<file path="src/rtl/e_ppn_mod_fix.sv">
// Limb-serial modular correction: folds a raw add/sub result (plus carry/borrow)
// into [0, p) with at most one conditional subtraction or addition of p.
module e_ppn_mod_fix #(
  parameter int WIDTH = 256,
  parameter int LIMB  = 64
) (
  input  logic             clk,
  input  logic             reset_n,
  input  logic             start_i,
  input  logic             op_i,
  input  logic [WIDTH-1:0] data_i,
  input  logic             c_i,
  input  logic [WIDTH-1:0] p_i,
  output logic [WIDTH-1:0] data_o,
  output logic             corr_o,
  output logic             done_o,
  output logic             busy_o
);

  localparam int NLIMB = WIDTH / LIMB;
  localparam int IW    = (NLIMB > 1) ? $clog2(NLIMB) : 1;

  typedef enum logic [1:0] {IDLE, CAL, SEL} state_t;

  state_t           state, state_n;
  logic [IW-1:0]    idx;
  logic             carry;
  logic [WIDTH-1:0] d_r;
  logic [WIDTH-1:0] t_r;
  logic             op_r;
  logic             c_r;
  logic [LIMB-1:0]  d_limb;
  logic [LIMB-1:0]  p_limb;
  logic [LIMB:0]    limb_sum;
  logic             last_limb;
  logic             apply;

  always_ff @(posedge clk) begin
    if (!reset_n) state <= IDLE;
    else          state <= state_n;
  end

  always_comb begin
    state_n = state;
    case (state)
      IDLE:    if (start_i)   state_n = CAL;
      CAL:     if (last_limb) state_n = SEL;
      SEL:     state_n = IDLE;
      default: state_n = IDLE;
    endcase
  end

  // Add path computes d - p (d + ~p + 1); subtract path computes d + p.
  always_comb begin
    d_limb    = d_r[idx*LIMB +: LIMB];
    p_limb    = op_r ? p_i[idx*LIMB +: LIMB] : ~p_i[idx*LIMB +: LIMB];
    limb_sum  = {1'b0, d_limb} + {1'b0, p_limb} + {{LIMB{1'b0}}, carry};
    last_limb = (idx == IW'(NLIMB - 1));
    apply     = op_r ? c_r : (c_r | carry);
  end

  assign busy_o = (state != IDLE);

  always_ff @(posedge clk) begin
    if (!reset_n) begin
      idx    <= '0;
      carry  <= 1'b0;
      d_r    <= '0;
      t_r    <= '0;
      op_r   <= 1'b0;
      c_r    <= 1'b0;
      data_o <= '0;
      corr_o <= 1'b0;
      done_o <= 1'b0;
    end else begin
      done_o <= 1'b0;
      case (state)
        IDLE: begin
          if (start_i) begin
            d_r   <= data_i;
            op_r  <= op_i;
            c_r   <= c_i;
            idx   <= '0;
            carry <= ~op_i;
          end
        end
        CAL: begin
          t_r[idx*LIMB +: LIMB] <= limb_sum[LIMB-1:0];
          carry                 <= limb_sum[LIMB];
          idx                   <= idx + 1'b1;
        end
        SEL: begin
          data_o <= apply ? t_r : d_r;
          corr_o <= apply;
          done_o <= 1'b1;
        end
        default: ;
      endcase
    end
  end

endmodule

</file>
<file path="config.mk">
export PLATFORM = asap7
export DESIGN_NAME = e_ppn_mod_fix
export DESIGN_NICKNAME = d
export VERILOG_FILES = /design/src/rtl/e_ppn_mod_fix.sv
export SDC_FILE = /design/constraint.sdc
export NUM_CORES = 2
export LEC_CHECK = 0
export ABC_AREA = 0
export ABC_CLOCK_PERIOD_IN_PS = 1380
export BUFFER_PORTS_ARGS = -buffer_cell BUFx4_ASAP7_75t_R
export CELL_PAD_IN_SITES_DETAIL_PLACEMENT = 0
export CELL_PAD_IN_SITES_GLOBAL_PLACEMENT = 1
export CORE_AREA = 1 1 37 44.3
export CORNER = BC
export CTS_CLUSTER_SIZE = 40
export DETAILED_ROUTE_END_ITERATION = 7
export DIE_AREA = 0 0 38 45.3
export GPL_TIMING_DRIVEN = 0
export PLACE_DENSITY_LB_ADDON = 0.2
export SLEW_MARGIN = 20
export SYNTH_ARGS = -nofsm -noshare
export SYNTH_HDL_FRONTEND = slang
export SYNTH_SLANG_ARGS = --single-unit
</file>
<file path="constraint.sdc">
# times in ps, capacitances in fF
create_clock -name clk -period 1380 [get_ports clk]
set_input_delay 276 -clock clk [delete_from_list [all_inputs] [get_ports clk]]
set_output_delay 276 -clock clk [all_outputs]
set_load 5 [all_outputs]
</file>
# Word-level counts from Yosys, hierarchy flattened
# Index checks and enable logic that the tools add are counted.
op_classes:
  addsub: 4
  n_eq_ne: 5
  shift: 4
  n_mux: 12
  bitwise_logic: 3
  n_reduce_logical: 6
op_table:
  columns: ["op", "count"]
  rows:
  - ["$shiftx 256x9->64", 2]
  - ["$bwmux 256", 1]
  - ["$mux 256", 1]
  - ["$shift 64x34->256 const A", 1]
  - ["$shiftx 64x34->256", 1]
  - ["$add 64x64->65", 1]
  - ["$add 65x1->65", 1]
  - ["$mux 64", 1]
  - ["$not 64->64", 1]
  - ["$neg 8->34", 1]
  - ["$pmux 2 s2", 2]
  - ["$mux 2", 3]
  - ["$reduce_and 2->1", 3]
  - ["$eq 2x2->1 const B", 2]
  - ["$ne 2x2->1 const B", 2]
  - ["$reduce_bool 2->1", 2]
  - ["$mux 1", 3]
  - ["$add 2x1->2 const B", 1]
  - ["$eq 2x1->1 const B", 1]
  - ["$logic_not 2->1", 1]
  - ["$pmux 1 s2", 1]
  - ["$not 1->1", 1]
  - ["$or 1x1->1", 1]
totals:
  regBits: 777
  input_bits: 517
  output_inout_bits: 259

# Depth between registers and ports, before layout
logic_depth:
  word_depth: 7
  mapped_depth: 21

# Least setup slack after synthesis
# No wires, ideal clock.
synth_timing:
  path_type: "input -> register"
  from: "input p_i[128]"
  to: "register t_r[123]"
  setup_time_ps: 15.2
  arrival_time_ps: 601.6
  required_ps: 1364.8
  path_slack_ps: 763.2
  cell_stages: 15
  cell_sequence: "NAND2x1 -> OA211x2 -> AO21x1 -> XNOR2x2 -> FAx1 -> OA21x2 -> OA211x2 -> OA211x2 -> OA33x2 -> AO21x2 -> AO31x2 -> AO221x1 -> AO21x1 -> XOR2x2 -> OA211x2"
synth_via:
  elab_chain_len: 7
synth_rtl:
  columns: ["item", "line_no", "text"]
  rows:
  - ["start: declaration", "13", "input logic [WIDTH-1:0] p_i,"]
  - ["$shiftx 256x9->64 (*)", "56", "p_limb = op_r ? p_i[idx*LIMB +: LIMB] : ~p_i[idx*LIMB +: LIMB];"]
  - ["$not 64->64", "56", null]
  - ["$mux 64 (*)", "56", null]
  - ["$add 64x64->65 (*)", "57", "limb_sum = {1'b0, d_limb} + {1'b0, p_limb} + {{LIMB{1'b0}}, carry};"]
  - ["$add 65x1->65 (*)", "57", null]
  - ["$shiftx 64x34->256 (*)", "88", "t_r[idx*LIMB +: LIMB] <= limb_sum[LIMB-1:0];"]
  - ["$bwmux 256 (*)", "88", null]
  - ["end signal: indexed assignment", "88", null]
  - ["end: declaration", "29", "logic [WIDTH-1:0] t_r;"]
# Mark *: on every way between the ends. The rest lies on a longest branch, timed or not.
# A chain may end at the register's enable or synchronous reset.

# Worst setup path after layout
layout_timing:
  from: "register idx[0]"
  to: "register t_r[123]"
layout_via:
  elab_chain_len: 7
  elab_cells_between_ends: 10
  cone_classes: "3 x add/sub; 4 x shift; 2 x mux; 1 x bitwise"
layout_rtl:
  columns: ["item", "line_no", "text"]
  rows:
  - ["start: declaration", "26", "logic [IW-1:0] idx;"]
  - ["start signal: assignment", "90", "idx <= idx + 1'b1;"]
  - ["$shiftx 256x9->64", "56", null]
  - ["$not 64->64", "56", null]
  - ["$mux 64", "56", null]
  - ["$add 64x64->65", "57", null]
  - ["$add 65x1->65", "57", null]
  - ["$shiftx 64x34->256", "88", null]
  - ["$bwmux 256 (*)", "88", null]
# Marks and branches as above.

==> out/results.txt <==
Vias/cell - 9.80
Sequential share of the synthesized area - 28.9%
Reg power frac - 33.7%
Startpoint Class - register
Largest net degree at the start of global routing - 26
H-tree depth - 2
Hpwl dp - 27.8 mm
Critical path data arrival time - 763 ps
Leading cell type in the layout, fill and taps excluded - OA211x2
Peak VDD IR - 1.60 mV
Drt wl/cell - 4.82 µm
Tmin final - 700 ps
Worst slew pin tran - 118 ps
Root Driver - BUFx16f
ANT cells - 0
Slowest-stage cell, CP - DFFHQNx1
Hold Vio Cnt, Final - 0
GRT Util Overall - 23.1%
# fillers - 8548
Type of the most critical hold path - register to register
FP Rows - 160
Count of input and output buffers - 775
IO Pins - 776
Vias in the first global route - 59400
Core region area - 1550 µm²
Switching Fraction - 35.3%
Crit-path most repeated cell - BUFx2
Max_slew headroom - 63.1%
Die Height - 45.3 µm
Syn_nets - 6511
DR iter-0 viols - 2169
DRT Pass-1 Iters - 5
Syn. warnings - 1
Worst clock skew - 14.9 ps
Routability cong. - 0.750
DR vias - 71000
Area Growth Syn to Fin - 14.6%
CP Max Fanout - 10
Worst reg2reg endpoint - t_r[123]
Detailed Route WL - 34.9 mm
Status - completed
Total clock sinks - 777
Synthesized area - 785 µm²
Cells after DPL - 7168
Comb pwr share - 37.6%
Nets - 7329
Clk pwr share - 28.8%
Worst-path clk slew - 16 ps
Mapped Cells - 5992
R2R Setup Slk - 680 ps
Top Layer Used - M7
Post-CTS Resized - 0
Worst Setup EP - t_r[123]
First-pass GRT wire length - 45.0 mm
Area of the multi-input gates - 500 µm²
Crit path cell chain - BUFx3 -> BUFx2 -> BUFx2 -> BUFx2 -> BUFx2 -> BUFx2 -> NAND2x1 -> OA211x2 -> AO21x1 -> XNOR2x2 -> FAx1 -> OA21x2 -> OA211x2 -> OA211x2 -> OA33x2 -> AO21x2 -> AO31x2 -> AO221x1 -> AO21x1 -> XOR2x2 -> OA211x2
Worst EP required - 1444 ps
Synthesized flop and latch total - 777
Pwr Total - 0.00281 W
WL M4 - 6.19 mm
Setup_tns - 0 ps
Synthesized area per cell - 0.131 µm²
PD cells - 3130 nW/µm²
Die area - 1720 µm²
Most frequent cells in the layout - OA211x2, DFFHQNx1, BUFx4, NAND2x1, AO21x1
Routed Antenna Nets - 0
Yosys cell types - 44
Final setup viols - 0
Max_cap viols - 0
Finished Layout Cells - 7243
FMAX - 1430 MHz
Number of CTS-inserted buffers - 41
Reg2Reg Launch Point - idx[0]
Crit. Startpoint - idx[0]
Post-CTS setup buffer count - 0
CTS tree - done
Endpoint type of the worst setup path - register
CP peak stage delay - 58 ps
Pins Over Slew Limit - 0
Wl on M2 - 10.3 mm
Maximum buffer depth of the clock tree - 3
Global route total overflow - 0
RSZ-0062 raised after global routing - false
R2R depth - 21
# DRC - 0
Leak - 600 nW
Share of layout cells above drive strength 1 - 50.3%
CP Class - register to register
Internal power - 0.00182 W
Sw power - 0.000993 W
Worst skew pair latency - 83 ps
WL M3 - 15.2 mm
Die width - 38 µm
Reg area - 227 µm²
Period utilization - 50.7%
Initial cell density of the core - 50.5%
Hold buffer count at CTS - 0
synthesized netlist by cell type, drive strengths merged:
cell	n	area [µm²]
AOI21	76	8.86
NOR3	3	0.481
OAI21	171	19.9
AND5	9	1.05
OA211	892	104
AO221	75	10.9
OA33	1	0.146
AO31	9	2.10
AND2	435	38.1
INV	414	18.1
MAJ	72	9.45
AO22	71	9.32
OA31	4	0.875
OR4	10	1.02
AO21	498	43.6
NAND3	1	0.160
XNOR2	91	14.6
AOI211	216	37.8
NOR2	144	12.6
BUF	535	40.2
AOI221	2	0.408
OA21	46	4.69
OR5	49	5.72
AO211	319	74.4
AOI22	47	6.85
FA	2	0.408
NAND2	573	50.2
AO32	6	0.700
XOR2	9	1.44
OA22	4	0.583
OAI22	31	4.52
AND4	14	1.43
OR3	166	14.5
DFFHQN	777	227
OR2	173	15.1
AND3	47	4.11
registers in the layout (all words and copies together) (netlist names):
name / count
t_r: 256
carry: 1
state: 2
done_o: 1
corr_o: 1
data_o: 256
c_r: 1
op_r: 1
d_r: 256
idx: 2
metrics by stage:
stage | hold WS, ps | area (µm²) | utilization (%) | setup WS (ps)
floorplan | 44.0 | 785 | - | 763
global placement | 45.1 | 876 | 56.4 | 685
detailed placement | 44.8 | 876 | 56.4 | 683
CTS | 45.5 | 900 | 57.9 | 705
global route | 48.0 | 900 | 57.9 | 688
finish | 45.7 | 900 | 57.9 | 680
worst min path at each step:
| stage | startpoint | end | slack, ps | cells past startpoint |
|---|---|---|---|---|
| 3_3_place_gp | t_r[37] | t_r[37] | 45 | 2 |
| 2_1_floorplan | t_r[35] | t_r[35] | 44 | 2 |
| 5_1_grt | t_r[37] | t_r[37] | 48 | 2 |
| 4_1_cts | t_r[37] | t_r[37] | 46 | 2 |
| 3_5_place_dp | t_r[37] | t_r[37] | 45 | 2 |
| 6_report | t_r[37] | t_r[37] | 46 | 2 |
cell type report:
| cell class | count | share of cell area, % |
|---|---|---|
| inverters | 414 | 2.02 |
| flip-flops and latches | 777 | 25.2 |
| plain buffers | 535 | 4.47 |
| well taps | 401 | 1.30 |
| multi-input cells | 4266 | 55.6 |
| repair buffers | 775 | 8.79 |
| clock inverters | 11 | 0.275 |
| clock buffers | 64 | 2.38 |
worst max-delay path: cells and delay by family, from the launching register on:
family,cells,cell delay [ps]
adders and majority gates,1,35
xor gates and xnor gates,2,57
DFF,1,58
and+or+nand+nor,1,8
buffers and inverters,6,203
AOI/OAI and AO/OA,11,290
power groups by stage:
| stage | Sequential, W | Clock [W] | Combinational (W) |
|---|---|---|---|
| CTS | 0.000948 | 0.000803 | 0.00103 |
| global placement | 0.000975 | 0 | 0.00102 |
| global route | 0.000948 | 0.000827 | 0.00106 |
| floorplan | 0.000960 | 0 | 0.000768 |
| finish | 0.000948 | 0.000810 | 0.00106 |
| detailed placement | 0.000975 | 0 | 0.00102 |
metal layers:
layer | global-route usage [%] | vias to the layer above
M2 | 46.0 | 38300
M5 | 11.9 | 87
M4 | 13.0 | 1453
M3 | 43.1 | 7691
M1 | - | 23400
M6 | 0.122 | 19
M7 | 0.428 | -
logic make-up (layout without fill, tap and decap cells):
kind of cell / after synthesis / count (layout) / share of synthesized area, %
AO/OA/AOI/OAI: 2468 / 2468 / 42.0
AND/OR/NAND/NOR: 1624 / 1624 / 18.4
buffers and inverters: 949 / 1799 / 7.43
flip-flops: 777 / 777 / 28.9
XOR/XNOR: 100 / 100 / 2.05
adder cells (fa/ha/maj): 74 / 74 / 1.26
(Power assumes the default switching activity.)
